## src/rtl/game_player.sv

```systemverilog
// Game sequencer: loads seed/mode into the game, supervises play with win/lose
// tallies and a cycle timeout, and reports the final outcome for one cycle.
//
// state | meaning
// IDLE  | waiting for start, outputs hold last game's results
// LOAD  | one cycle driving ctl_init with the latched seed and mode
// PLAY  | game running, counting events and cycles, auto mode switching
// DONE  | one-cycle done pulse, then back to IDLE
module game_player #(
    parameter int          COUNTER_SIZE = 4,
    parameter logic [15:0] TIMEOUT      = 16'd1000
) (
    input  logic                    clk,
    input  logic                    reset,
    input  logic                    start,
    input  logic [COUNTER_SIZE-1:0] seed,
    input  logic [1:0]              mode,
    input  logic                    auto_mode,
    input  logic                    win,
    input  logic                    los,
    input  logic                    gameover,
    input  logic [1:0]              who,
    output logic [1:0]              ctl_control,
    output logic                    ctl_init,
    output logic [COUNTER_SIZE-1:0] ctl_value,
    output logic                    busy,
    output logic                    done,
    output logic [1:0]              result,
    output logic [7:0]              win_cnt,
    output logic [7:0]              los_cnt,
    output logic [15:0]             play_cycles
);

    typedef enum logic [1:0] {
        S_IDLE = 2'd0,
        S_LOAD = 2'd1,
        S_PLAY = 2'd2,
        S_DONE = 2'd3
    } state_t;

    state_t      state;
    state_t      state_next;
    logic [15:0] tmr_cnt;
    logic        timeout_hit;

    // Down-counter loaded with TIMEOUT; terminal count 1 marks the last PLAY cycle.
    assign timeout_hit = (state == S_PLAY) && (tmr_cnt == 16'd1);

    always_ff @(posedge clk) begin
        if (reset) begin
            state <= S_IDLE;
        end else begin
            state <= state_next;
        end
    end

    always_comb begin
        state_next = state;
        case (state)
            S_IDLE: if (start) state_next = S_LOAD;
            S_LOAD: state_next = S_PLAY;
            S_PLAY: if (gameover || timeout_hit) state_next = S_DONE;
            S_DONE: state_next = S_IDLE;
            default: state_next = S_IDLE;
        endcase
    end

    always_ff @(posedge clk) begin
        if (reset) begin
            ctl_control <= 2'b00;
            ctl_init    <= 1'b0;
            ctl_value   <= '0;
            busy        <= 1'b0;
            done        <= 1'b0;
            result      <= 2'b00;
            win_cnt     <= 8'd0;
            los_cnt     <= 8'd0;
            play_cycles <= 16'd0;
            tmr_cnt     <= 16'd0;
        end else begin
            ctl_init <= (state_next == S_LOAD);
            busy     <= (state_next == S_LOAD) || (state_next == S_PLAY);
            done     <= (state == S_PLAY) && (state_next == S_DONE);
            case (state)
                S_IDLE: begin
                    // Clear results on the way into LOAD so they read zero during LOAD.
                    if (start) begin
                        ctl_value   <= seed;
                        ctl_control <= mode;
                        result      <= 2'b00;
                        win_cnt     <= 8'd0;
                        los_cnt     <= 8'd0;
                        play_cycles <= 16'd0;
                        tmr_cnt     <= TIMEOUT;
                    end
                end
                S_PLAY: begin
                    if (win && (win_cnt != 8'hFF)) win_cnt <= win_cnt + 8'd1;
                    if (los && (los_cnt != 8'hFF)) los_cnt <= los_cnt + 8'd1;
                    if (play_cycles != 16'hFFFF) play_cycles <= play_cycles + 16'd1;
                    if (tmr_cnt != 16'd0) tmr_cnt <= tmr_cnt - 16'd1;
                    if (auto_mode) begin
                        if (win)      ctl_control <= 2'b11;
                        else if (los) ctl_control <= 2'b10;
                    end
                    if (gameover) begin
                        result <= ((who == 2'b01) || (who == 2'b10)) ? who : 2'b00;
                    end else if (timeout_hit) begin
                        result <= 2'b11;
                    end
                end
                default: ;
            endcase
        end
    end

endmodule
```

## config.mk

```make
export PLATFORM = ihp-sg13g2
export DESIGN_NAME = game_player
export DESIGN_NICKNAME = d
export VERILOG_FILES = /design/src/rtl/game_player.sv
export SDC_FILE = /design/constraint.sdc
export NUM_CORES = 1
export LEC_CHECK = 0
export BUFFER_PORTS_ARGS = -buffer_cell sg13g2_buf_4
export CELL_PAD_IN_SITES_DETAIL_PLACEMENT = 0
export CELL_PAD_IN_SITES_GLOBAL_PLACEMENT = 1
export CORE_ASPECT_RATIO = 0.6
export CORE_MARGIN = 17
export CORE_UTILIZATION = 35
export CTS_CLUSTER_SIZE = 5
export DETAILED_ROUTE_END_ITERATION = 12
export GPL_TIMING_DRIVEN = 0
export PLACE_DENSITY_LB_ADDON = 0.1
export SLEW_MARGIN = 20
export SYNTH_ARGS = -nofsm -noshare
export SYNTH_HDL_FRONTEND = slang
export SYNTH_SLANG_ARGS = --single-unit
export TNS_END_PERCENT = 1
```

## constraint.sdc

```tcl
create_clock -name clk -period 1.9 [get_ports clk]
set_input_delay 0.38 -clock clk [delete_from_list [all_inputs] [get_ports clk]]
set_output_delay 0.38 -clock clk [all_outputs]
set_load 0.005 [all_outputs]
```

## ihp-sg13g2_excerpts/config.mk

```make
# From ihp-sg13g2/config.mk (excerpt)
# A value set with ?= is a default, which the design's own settings replace.
export DONT_USE_CELLS += \
sg13g2_lgcp_1 \
sg13g2_sighold \
sg13g2_slgcp_1 \
sg13g2_dfrbp_2
export IO_PLACER_V ?= Metal2
export IO_PLACER_H ?= Metal3
export MIN_ROUTING_LAYER    ?= Metal2
export MAX_ROUTING_LAYER    ?= Metal5
```

## ihp-sg13g2_excerpts/tech.lef

```lef
# From ihp-sg13g2/lef/sg13g2_tech.lef (excerpt)
LAYER Metal1
  TYPE ROUTING ;
  DIRECTION HORIZONTAL ;
  PITCH 0.42 ;
  WIDTH 0.16 ;
END Metal1
LAYER Metal2
  TYPE ROUTING ;
  DIRECTION VERTICAL ;
  PITCH 0.48 ;
  WIDTH 0.20 ;
END Metal2
LAYER Metal3
  TYPE ROUTING ;
  DIRECTION HORIZONTAL ;
  PITCH 0.42 ;
  WIDTH 0.20 ;
END Metal3
LAYER Metal4
  TYPE ROUTING ;
  DIRECTION VERTICAL ;
  PITCH 0.48 ;
  WIDTH 0.20 ;
END Metal4
LAYER Metal5
  TYPE ROUTING ;
  DIRECTION HORIZONTAL ;
  PITCH 0.42 ;
  WIDTH 0.20 ;
END Metal5
# From ihp-sg13g2/lef/sg13g2_stdcell.lef (excerpt)
SITE CoreSite
  CLASS CORE ;
  SIZE 0.48 BY 3.78 ;
END CoreSite
```

## ihp-sg13g2_excerpts/setRC.tcl

```tcl
# From ihp-sg13g2/setRC.tcl (excerpt)
# kohm/um and pF/um, for estimates until the routed wires are extracted.
set_layer_rc -layer Metal2 -resistance 2.53519E-03 -capacitance 1.69121E-04
set_layer_rc -layer Metal3 -resistance 1.54329E-03 -capacitance 1.82832E-04
set_layer_rc -layer Metal4 -resistance 6.31424E-04 -capacitance 1.66454E-04
set_layer_rc -layer Metal5 -resistance 6.84051E-04 -capacitance 8.57431E-05
set_wire_rc -signal -resistance 2.07259E-03 -capacitance 1.73072E-04
set_wire_rc -clock -resistance 2.48603E-03 -capacitance 1.44812E-04
```

## ihp-sg13g2_excerpts/cells.lib

```liberty
/* An excerpt, not the whole library; the values are those that the flow read. Cells: for some kinds
   of gate, the type with the most instances after synthesis of the first run. It also covers part
   of the worst setup path after layout of the first run. Delay tables are given for some arcs of
   that path, cut to the rows and columns near its slews and loads. Other cells, attributes and
   tables are omitted. */
/* ihp-sg13g2/lib/sg13g2_stdcell_typ_1p20V_25C.lib */
library (sg13g2_stdcell_typ_1p20V_25C) {
  delay_model : table_lookup;
  capacitive_load_unit (1,pf);
  leakage_power_unit : "1pW";
  time_unit : "1ns";
  voltage_unit : "1V";
  nom_temperature : 25;
  nom_voltage : 1.2;
  operating_conditions (sg13g2_stdcell_typ_1p20V_25C) {
    process : 1;
    temperature : 25;
    voltage : 1.2;
  }
  lu_table_template (TIMING_DELAY_7x7ds1) {
    variable_1 : input_net_transition;
    variable_2 : total_output_net_capacitance;
  }
  cell (sg13g2_a21oi_1) {
    area : 9.072;
    cell_leakage_power : 114.477;
    pin (Y) {
      direction : "output";
      function : "!((A1*A2)+B1)";
      max_capacitance : 0.3;
      timing () {
        related_pin : "A2";
        timing_sense : negative_unate;
        timing_type : combinational;
        cell_rise (TIMING_DELAY_7x7ds1) {
          index_1 ("0.0186, 0.0966, 0.174");
          index_2 ("0.001, 0.0234, 0.039");
          values ( \
            "0.0549455, 0.186451, 0.276798", \
            "0.0831245, 0.219637, 0.310125", \
            "0.100136, 0.247476, 0.338835" \
          );
        }
      }
    }
    pin (A1) {
      direction : "input";
      capacitance : 0.00301392;
      rise_capacitance : 0.00298592;
      fall_capacitance : 0.00304192;
    }
    pin (A2) {
      direction : "input";
      capacitance : 0.00304949;
      rise_capacitance : 0.00309582;
      fall_capacitance : 0.00300316;
    }
    pin (B1) {
      direction : "input";
      capacitance : 0.00287829;
      rise_capacitance : 0.0029488;
      fall_capacitance : 0.00280779;
    }
  }
  cell (sg13g2_and4_1) {
    area : 14.5152;
    pin (X) {
      direction : "output";
      function : "(A*B*C*D)";
      max_capacitance : 0.3;
      timing () {
        related_pin : "C";
        timing_sense : positive_unate;
        timing_type : combinational;
        cell_rise (TIMING_DELAY_7x7ds1) {
          index_1 ("0.0966, 0.174, 0.3294, 0.6408");
          index_2 ("0.001, 0.0234, 0.039");
          values ( \
            "0.163985, 0.247489, 0.292928", \
            "0.185561, 0.270213, 0.315775", \
            "0.219531, 0.307341, 0.353256", \
            "0.270197, 0.363509, 0.410133" \
          );
        }
      }
    }
    pin (A) {
      direction : "input";
      capacitance : 0.00236977;
      rise_capacitance : 0.0023564;
      fall_capacitance : 0.00238314;
    }
    pin (B) {
      direction : "input";
      capacitance : 0.00249579;
      rise_capacitance : 0.00253026;
      fall_capacitance : 0.00246131;
    }
    pin (C) {
      direction : "input";
      capacitance : 0.00249119;
      rise_capacitance : 0.00253497;
      fall_capacitance : 0.00244741;
    }
    pin (D) {
      direction : "input";
      capacitance : 0.00249915;
      rise_capacitance : 0.00255237;
      fall_capacitance : 0.00244592;
    }
  }
  cell (sg13g2_buf_1) {
    area : 7.2576;
    pin (X) {
      direction : "output";
      function : "A";
      max_capacitance : 0.3;
      timing () {
        related_pin : "A";
        timing_sense : positive_unate;
        timing_type : combinational;
        cell_fall (TIMING_DELAY_7x7ds1) {
          index_1 ("0.0186, 0.0966");
          index_2 ("0.039, 0.0648");
          values ( \
            "0.142774, 0.200168", \
            "0.177085, 0.234525" \
          );
        }
      }
    }
    pin (A) {
      direction : "input";
      capacitance : 0.00226339;
      rise_capacitance : 0.00229273;
      fall_capacitance : 0.00223405;
    }
  }
  cell (sg13g2_dfrbpq_1) {
    area : 48.9888;
    cell_leakage_power : 510.516;
    pin (Q) {
      direction : "output";
      function : "IQ";
      max_capacitance : 0.3;
    }
    pin (CLK) {
      direction : "input";
      capacitance : 0.00276968;
      rise_capacitance : 0.00296935;
      fall_capacitance : 0.00253673;
    }
    pin (D) {
      direction : "input";
      capacitance : 0.00141962;
      rise_capacitance : 0.00140953;
      fall_capacitance : 0.00142972;
    }
    pin (RESET_B) {
      direction : "input";
      capacitance : 0.00508666;
      rise_capacitance : 0.00509659;
      fall_capacitance : 0.00507838;
    }
    ff (IQ,IQN) {
      clear : "RESET_B'";
      clocked_on : "CLK";
      next_state : "D";
    }
  }
  cell (sg13g2_nand2_1) {
    area : 7.2576;
    cell_leakage_power : 81.2456;
    pin (Y) {
      direction : "output";
      function : "!(A*B)";
      max_capacitance : 0.3;
    }
    pin (A) {
      direction : "input";
      capacitance : 0.00288593;
      rise_capacitance : 0.00292764;
      fall_capacitance : 0.00284422;
    }
    pin (B) {
      direction : "input";
      capacitance : 0.00297812;
      rise_capacitance : 0.00309603;
      fall_capacitance : 0.0028602;
    }
  }
  cell (sg13g2_nand4_1) {
    area : 10.8864;
    pin (Y) {
      direction : "output";
      function : "!(A*B*C*D)";
      max_capacitance : 0.3;
      timing () {
        related_pin : "C";
        timing_sense : negative_unate;
        timing_type : combinational;
        cell_fall (TIMING_DELAY_7x7ds1) {
          index_1 ("0.0186, 0.0966");
          index_2 ("0.001, 0.0234");
          values ( \
            "0.0791897, 0.257114", \
            "0.10484, 0.287102" \
          );
        }
      }
    }
    pin (A) {
      direction : "input";
      capacitance : 0.00287103;
      rise_capacitance : 0.00290247;
      fall_capacitance : 0.00283958;
    }
    pin (B) {
      direction : "input";
      capacitance : 0.00301034;
      rise_capacitance : 0.00310698;
      fall_capacitance : 0.00291369;
    }
    pin (C) {
      direction : "input";
      capacitance : 0.00302907;
      rise_capacitance : 0.00313842;
      fall_capacitance : 0.00291972;
    }
    pin (D) {
      direction : "input";
      capacitance : 0.00299934;
      rise_capacitance : 0.00312127;
      fall_capacitance : 0.00287742;
    }
  }
  cell (sg13g2_nor2_1) {
    area : 7.2576;
    cell_leakage_power : 82.9235;
    pin (Y) {
      direction : "output";
      function : "!(A+B)";
      max_capacitance : 0.3;
    }
    pin (A) {
      direction : "input";
      capacitance : 0.00304068;
      rise_capacitance : 0.00301218;
      fall_capacitance : 0.00306918;
    }
    pin (B) {
      direction : "input";
      capacitance : 0.00291906;
      rise_capacitance : 0.00299277;
      fall_capacitance : 0.00284534;
    }
  }
  cell (sg13g2_nor4_1) {
    area : 10.8864;
    pin (Y) {
      direction : "output";
      function : "!(A+B+C+D)";
      max_capacitance : 0.3;
      timing () {
        related_pin : "A";
        timing_sense : negative_unate;
        timing_type : combinational;
        cell_rise (TIMING_DELAY_7x7ds1) {
          index_1 ("0.0966, 0.174");
          index_2 ("0.001, 0.0234");
          values ( \
            "0.141161, 0.408673", \
            "0.158012, 0.427982" \
          );
        }
      }
    }
    pin (A) {
      direction : "input";
      capacitance : 0.00298675;
      rise_capacitance : 0.0029524;
      fall_capacitance : 0.00302109;
    }
    pin (B) {
      direction : "input";
      capacitance : 0.003003;
      rise_capacitance : 0.00299387;
      fall_capacitance : 0.00301212;
    }
    pin (C) {
      direction : "input";
      capacitance : 0.00297233;
      rise_capacitance : 0.00298617;
      fall_capacitance : 0.00295848;
    }
    pin (D) {
      direction : "input";
      capacitance : 0.00283259;
      rise_capacitance : 0.00292446;
      fall_capacitance : 0.00274073;
    }
  }
  cell (sg13g2_o21ai_1) {
    area : 9.072;
    cell_leakage_power : 126.64;
    pin (Y) {
      direction : "output";
      function : "!((A1+A2)*B1)";
      max_capacitance : 0.3;
    }
    pin (A1) {
      direction : "input";
      capacitance : 0.00337155;
      rise_capacitance : 0.00346418;
      fall_capacitance : 0.00327892;
    }
    pin (A2) {
      direction : "input";
      capacitance : 0.0033406;
      rise_capacitance : 0.00352754;
      fall_capacitance : 0.00315366;
    }
    pin (B1) {
      direction : "input";
      capacitance : 0.00320963;
      rise_capacitance : 0.00329962;
      fall_capacitance : 0.00311964;
    }
  }
}
```

# Use of the excerpt's cells after synthesis of the first run
# cell_type count area_um2
set synth_cell_usage {}
lappend synth_cell_usage {dfrbpq_1 61 2988.3}
lappend synth_cell_usage {a21oi_1 46 417.3}
lappend synth_cell_usage {nor2_1 41 297.6}
lappend synth_cell_usage {nand2_1 37 268.5}
lappend synth_cell_usage {o21ai_1 30 272.2}
lappend synth_cell_usage {nand4_1 19 206.8}
lappend synth_cell_usage {buf_1 19 137.9}
lappend synth_cell_usage {nor4_1 9 98.0}
lappend synth_cell_usage {and4_1 8 116.1}
lappend synth_cell_usage {{types not in the excerpt (22)} 135 1404.2}
lappend synth_cell_usage {total 405 6206.9}

# Cell delays on the worst setup path of the routed design of the first run
# Extracted parasitics: loads include the wires, and delays are computed at the effective capacitance, not at the whole load.
dict set report layout_launch {
  kind {register to register}
  launch_clock_arrival_ns 0.2925
}
# cell_type arc edges wire_delay_in_ns in_slew_ns load_pF cell_delay_ns
set layout_arcs {}
lappend layout_arcs {dfrbpq_1 {CLK to Q} {rise to fall} 0.0000 0.0268 0.0319 0.2317}
lappend layout_arcs {nor4_1 {A to Y} {fall to rise} 0.0003 0.1032 0.0164 0.3262}
lappend layout_arcs {and4_1 {C to X} {rise to rise} 0.0001 0.3213 0.0040 0.2296}
lappend layout_arcs {buf_2 {A to X} {rise to rise} 0.0000 0.0465 0.0268 0.1091}
lappend layout_arcs {nand4_1 {C to Y} {rise to fall} 0.0003 0.0645 0.0040 0.1182}
lappend layout_arcs {buf_2 {A to X} {fall to fall} 0.0000 0.1130 0.0142 0.1206}
lappend layout_arcs {buf_1 {A to X} {fall to fall} 0.0001 0.0364 0.0465 0.1669}
lappend layout_arcs {a21oi_1 {A2 to Y} {fall to rise} 0.0005 0.1483 0.0110 0.1588}
lappend layout_arcs {a21o_1 {A2 to X} {rise to rise} 0.0001 0.1225 0.0031 0.1327}
dict set report layout_capture {
  arrival_ns 1.8878
  t_required_ns 2.0771
  setup_slack_ns 0.1894
}

==> flow_summary.toml, run 1 <==
[outcome]
status = "finished with violations"
violations = "max-fanout violations"

[synthesis]
yosysSeqAreaShare_pct = 48.15
syn_inst = 405
netlist_area_sq_um = 6207
ys_types = 31
ys_warn_count = 1
yosys_register_bits = 61
synth_flop_cell = "dfrbpq_1"
avgSynthCellArea_sq_um = 15.33

[drt]
num_vias = 3392
wl_metal2_microns = 6815
first_iter_violations = 184
routedWlPerCell_microns = 27.49
drc = 0
routed_wirelength_microns = 15310
viasPerCell = 6.090
first_pass_iters = 6
wl_metal3_microns = 8151
wl_metal4_microns = 342
ant_nets = 0

[timing]
drv_slew = 0
post-route-min-period_ns = 1.711
rsz0062_at_grt = "false"
setup-tns-final_ns = 0
slew_headroom_pct = 84.46
setup_viol_count_final = 0
worstMarginPinSlew_ns = 0.3896
drv_fanout = 1
fin_worst_skew_ns = 0.003888
hold_viol = 0
fmax_mhz = 584.6
period_share_pct = 90.03

[die]
fp.dieW_microns = 205.9
initial_core_util_pct = 36.86
pin_count = 58
rows = 26
die_h_microns = 137.2
core_sq_um = 16840
dieArea_sq_um = 28240
tap_cells = 0

[global_route]
antenna_found_initial = 0
grt_pass1_vias = 3560
metal3_usage_pct = 14.44
globalRouteOverflowTotal = 0
metal4_usage_pct = 0.06203
grt_use_total_pct = 7.546
grt_util_metal2_pct = 15.73
grt_pass1_wl_microns = 24000
busiest_layer = "Metal2"
grt_max_degree = 17

[hold_path]
min_path_type = "input pin to flop"

[clocking]
clk_latency_ns = 0.29
cts_resized = 0
cts_tree = "built"
cts_made_buffers = 17
htreeDepth = 4
root_buffer = "buf_8"
postCtsHoldBufs = 0
cts.clk_slew.worst_paths_ns = 0.03
postCtsSetupBuffers = 0
clkSinkCount = 61
cts_buffer_depth = 2

[place]
place_congestion = 0.5037
place_area_sq_um = 7571
port_buffers = 56
hpwl_microns = 11910

[power_and_ir_drop]
leakage_nw = 577.3
power_density_nw_per_um2 = 470.5
ir_worst_vdd_uv = 5429

[worst_setup_path]
end_kind = "flop"
arrival_ns = 1.89
cp-start-kind = "flop"
crit_required_ns = 2.08
critPathKind = "flop to flop"
cp_max_fo = 8

[finish]
area_growth_pct = 34.32
n_antenna_cell = 0
nets = 571
final_cell_area_sq_um = 8337
layout-drive-gt1-share_pct = 14.36

[run]
cap_violations = 0
==> area by class of cell <==
cell class / count / area (sq um)
fill: 1008 / 8504
sequential: 61 / 2988
multi-input combinational: 304 / 2939
timing repair buffer: 72 / 929.0
clock buffer: 17 / 749.3
tie: 61 / 442.7
buffer: 23 / 185.1
inverter: 16 / 87.09
clock inverter: 3 / 16.33
==> metrics by stage <==
stage	std cells	util, %	hold slack (ns)	power, W	setup WS, ns
finish	557	49.50	0.2568	0.003923	0.1894
global route	557	49.50	0.2416	0.004054	0.05637
CTS	557	49.50	0.2355	0.003943	0.2202
detailed placement	537	44.96	0.2836	0.002184	0.2563
global placement	521	44.27	0.2881	0.002169	0.2655
floorplan	465	-	0.2595	0.002044	0.5337
==> flip-flops by register name (all words and copies together), names as in the netlist <==
name,flops
play_cycles,16
tmr_cnt,16
los_cnt,8
win_cnt,8
ctl_value,4
ctl_control,2
result,2
state,2
busy,1
ctl_init,1
done,1
==> power by group <==
part	total, W	internal [W]	switching [W]
logic	0.000345	0.000125	0.000220
registers	0.00183	0.00180	0.0000326
clock network	0.00174	0.00126	0.000481
total	0.00392	0.00319	0.000734
==> cell usage in the layout, fill, tap and decap left out, drive strengths merged <==
master / Yosys / final
xor2: 2 / 2
nor4: 11 / 11
or2: 8 / 8
dfrbpq: 61 / 61
nand3b: 4 / 4
and3: 9 / 9
and2: 14 / 14
inv: 16 / 19
a21oi: 46 / 46
or4: 3 / 3
nor3: 16 / 16
tiehi: 1 / 61
xnor2: 2 / 2
nand2: 37 / 37
a221oi: 9 / 9
nand4: 19 / 19
a22oi: 5 / 5
mux2: 2 / 2
and4: 8 / 8
nand3: 16 / 16
buf: 23 / 112
a21o: 7 / 7
or3: 4 / 4
nor2: 41 / 41
nand2b: 5 / 5
o21ai: 30 / 30
nor2b: 6 / 6
==> final timing paths <==
| kind | startpoint | cells after the start | slack, ns | to |
|---|---|---|---|---|
| worst max register to register | tmr_cnt[11]$_SDFFE_PP0P_ | 8 | 0.19 | tmr_cnt[11]$_SDFFE_PP0P_ |
| worst min-delay path | seed[2] | 3 | 0.26 | ctl_value[2]$_SDFFE_PP0P_ |
| worst max-delay path | tmr_cnt[11]$_SDFFE_PP0P_ | 8 | 0.19 | tmr_cnt[11]$_SDFFE_PP0P_ |
| worst min register to register | tmr_cnt[15]$_SDFFE_PP0P_ | 2 | 0.29 | tmr_cnt[15]$_SDFFE_PP0P_ |
==> per-layer routing <==
metal | part of all wire [%] | vias up
Metal1 | - | 1744
Metal2 | 45 | 1565
Metal3 | 53 | 81
Metal4 | 2.2 | 2
Metal5 | 0.026 | -
==> worst max-delay path: stages (launching register included) <==
cell and delay, ns:
dfrbpq_1 0.23, nor4_1 0.33, and4_1 0.23, buf_2 0.11, nand4_1 0.12, buf_2 0.12, buf_1 0.17, a21oi_1 0.16
a21o_1 0.13
==> synth_stat cells (all sizes together) (5+ instances only) <==
library cell   n  area, sq um
dfrbpq        61         2988
a21oi         46        417.3
nor2          41        297.6
nand2         37        268.5
o21ai         30        272.2
buf           23        185.1
nand4         19        206.8
inv           16        87.09
nand3         16        145.2
nor3          16        145.2
and2          14        128.8
nor4          11        141.5
a221oi         9        130.6
and3           9        114.3
and4           8        116.1
or2            8        72.58
a21o           7        88.91
nor2b          6        54.43
a22oi          5        54.24
nand2b         5        45.36
==> logic make-up after synthesis <==
family          count (synthesis)  share of synthesized area [%]
buf+inv                        39                          4.385
simple gates                  201                          30.31
compound gates                 97                          15.52
xor+xnor                        4                         0.9354
flops                          61                          48.15
other cells                     1                         0.1169
mux                             2                         0.5846
No activity file was read; power rests on OpenSTA's default activity.
==> run 2: changes to the inputs <==
--- a/config.mk
+++ b/config.mk
@@ -14,7 +14,7 @@
 export CTS_CLUSTER_SIZE = 5
 export DETAILED_ROUTE_END_ITERATION = 12
 export GPL_TIMING_DRIVEN = 0
-export PLACE_DENSITY_LB_ADDON = 0.1
+export PLACE_DENSITY_LB_ADDON = 0.12
 export SLEW_MARGIN = 20
 export SYNTH_ARGS = -nofsm -noshare
 export SYNTH_HDL_FRONTEND = slang
==> flow_summary.toml, run 2 (synthesized netlist as in run 1, its figures left out) <==
[drt]
routed_wirelength_microns = 14860
routedWlPerCell_microns = 26.67
num_vias = 3322
first_pass_iters = 4
first_iter_violations = 150
ant_nets = 0
drc = 0
viasPerCell = 5.964

[die]
core_sq_um = 16840
tap_cells = 0
fp.dieW_microns = 205.9
pin_count = 58
initial_core_util_pct = 36.86
rows = 26
die_h_microns = 137.2
dieArea_sq_um = 28240

[place]
place_area_sq_um = 7571
port_buffers = 56
hpwl_microns = 11670
place_congestion = 0.5075

[finish]
final_cell_mix = "61 x dfrbpq_1, 61 x tiehi, 58 x buf_4"
top_regs = "play_cycles x16, tmr_cnt x16"
n_antenna_cell = 0
final_cell_area_sq_um = 8337
post-route-util_pct = 49.50
area_growth_pct = 34.32
layout-drive-gt1-share_pct = 14.36
nets = 571

[global_route]
grt_pass1_vias = 3525
globalRouteOverflowTotal = 0
grt_pass1_wl_microns = 23470
antenna_found_initial = 0
grt_use_total_pct = 7.323
grt_max_degree = 17

[power_and_ir_drop]
ir_worst_vdd_uv = 10130
leakage_nw = 578.4
power_density_nw_per_um2 = 470.0

[timing]
worstMarginPinSlew_ns = 0.4188
setup_viol_count_final = 0
rsz0062_at_grt = "false"
hold_viol = 0
slew_headroom_pct = 83.30
fin_worst_skew_ns = 0.005154
fmax_mhz = 606.0
hold-worst-slack_ns = 0.2613
drv_slew = 0
setup-tns-final_ns = 0
drv_fanout = 1
period_share_pct = 86.85
post-route-min-period_ns = 1.650

[run]
cap_violations = 0

[worst_setup_path]
critPathKind = "flop to flop"
rr_worst_depth = 9
r2r_slack_ns = 0.25
cp_max_fo = 8
crit_required_ns = 2.06
r2r_start = "state[1]$_SDFF_PP0_"
end_kind = "flop"
arrival_ns = 1.81
r2r-end = "los_cnt[4]$_SDFFE_PP0P_"
cp-start-kind = "flop"

[hold_path]
min_path_type = "input pin to flop"
min_path_cells = 3
hold_path_startpoint = "seed[1]"
min_to = "ctl_value[1]$_SDFFE_PP0P_"

[clocking]
postCtsHoldBufs = 0
cts.clk_slew.worst_paths_ns = 0.03
cts_resized = 0
cts_buffer_depth = 2
cts_tree = "built"
clkSinkCount = 61
root_buffer = "buf_8"
cts_made_buffers = 17
htreeDepth = 4
postCtsSetupBuffers = 0
clk_latency_ns = 0.29

[outcome]
violations = "max-fanout violations"
status = "finished with violations"
==> run 2: area by class of cell <==
cell class	instances	area, sq um
multi-input cells	304	2939
repair buffers	72	929.0
fillers	1009	8504
plain buffers	23	185.1
clock buffers	17	749.3
inverters	16	87.09
flip-flops and latches	61	2988
clock inverters	3	16.33
tie cells	61	442.7
==> run 2: report_power, final <==
group,switching (W),total (W),internal (W)
logic,0.000216,0.000341,0.000125
registers,0.0000326,0.00183,0.00180
clock network,0.000481,0.00174,0.00126
==> run 2: per-layer routing <==
layer   track usage (%)  wire [microns]  vias to the layer above  part of all wire, %
Metal5                0               0                        -                    0
Metal4                0             162                        2                  1.1
Metal2            15.12            6754                     1534                   45
Metal3            14.17            7938                       41                   53
Metal1                -               -                     1745                    -
==> run 2: worst max path at each step <==
stage | to | slack [ns] | cells after the start | startpoint
2_1_floorplan | play_cycles[13]$_SDFFE_PP0P_ | 0.53 | 7 | play_cycles[0]$_SDFFE_PP0P_
3_3_place_gp | play_cycles[13]$_SDFFE_PP0P_ | 0.28 | 7 | play_cycles[0]$_SDFFE_PP0P_
3_5_place_dp | tmr_cnt[7]$_SDFFE_PP0P_ | 0.28 | 8 | tmr_cnt[11]$_SDFFE_PP0P_
4_1_cts | tmr_cnt[7]$_SDFFE_PP0P_ | 0.26 | 8 | tmr_cnt[11]$_SDFFE_PP0P_
5_1_grt | tmr_cnt[13]$_SDFFE_PP0P_ | 0.11 | 8 | tmr_cnt[11]$_SDFFE_PP0P_
6_report | los_cnt[4]$_SDFFE_PP0P_ | 0.25 | 9 | state[1]$_SDFF_PP0_
==> run 2: worst max-delay path, stage by stage (launching register included) <==
cell and delay [ns]:
dfrbpq_1 0.18, buf_1 0.15, nor2_1 0.21, and2_1 0.14, buf_1 0.16, buf_1 0.17
buf_1 0.25, a21oi_1 0.09, o21ai_1 0.11, a21oi_1 0.07
==> run 2: through the flow <==
step / cells / total power [W] / setup WS (ns)
final: 557 / 0.003919 / 0.2498
after global routing: 557 / 0.004051 / 0.1050
after CTS: 557 / 0.003944 / 0.2637
after detailed placement: 537 / 0.002182 / 0.2786
after global placement: 521 / 0.002167 / 0.2782
after floorplan: 465 / 0.002044 / 0.5337
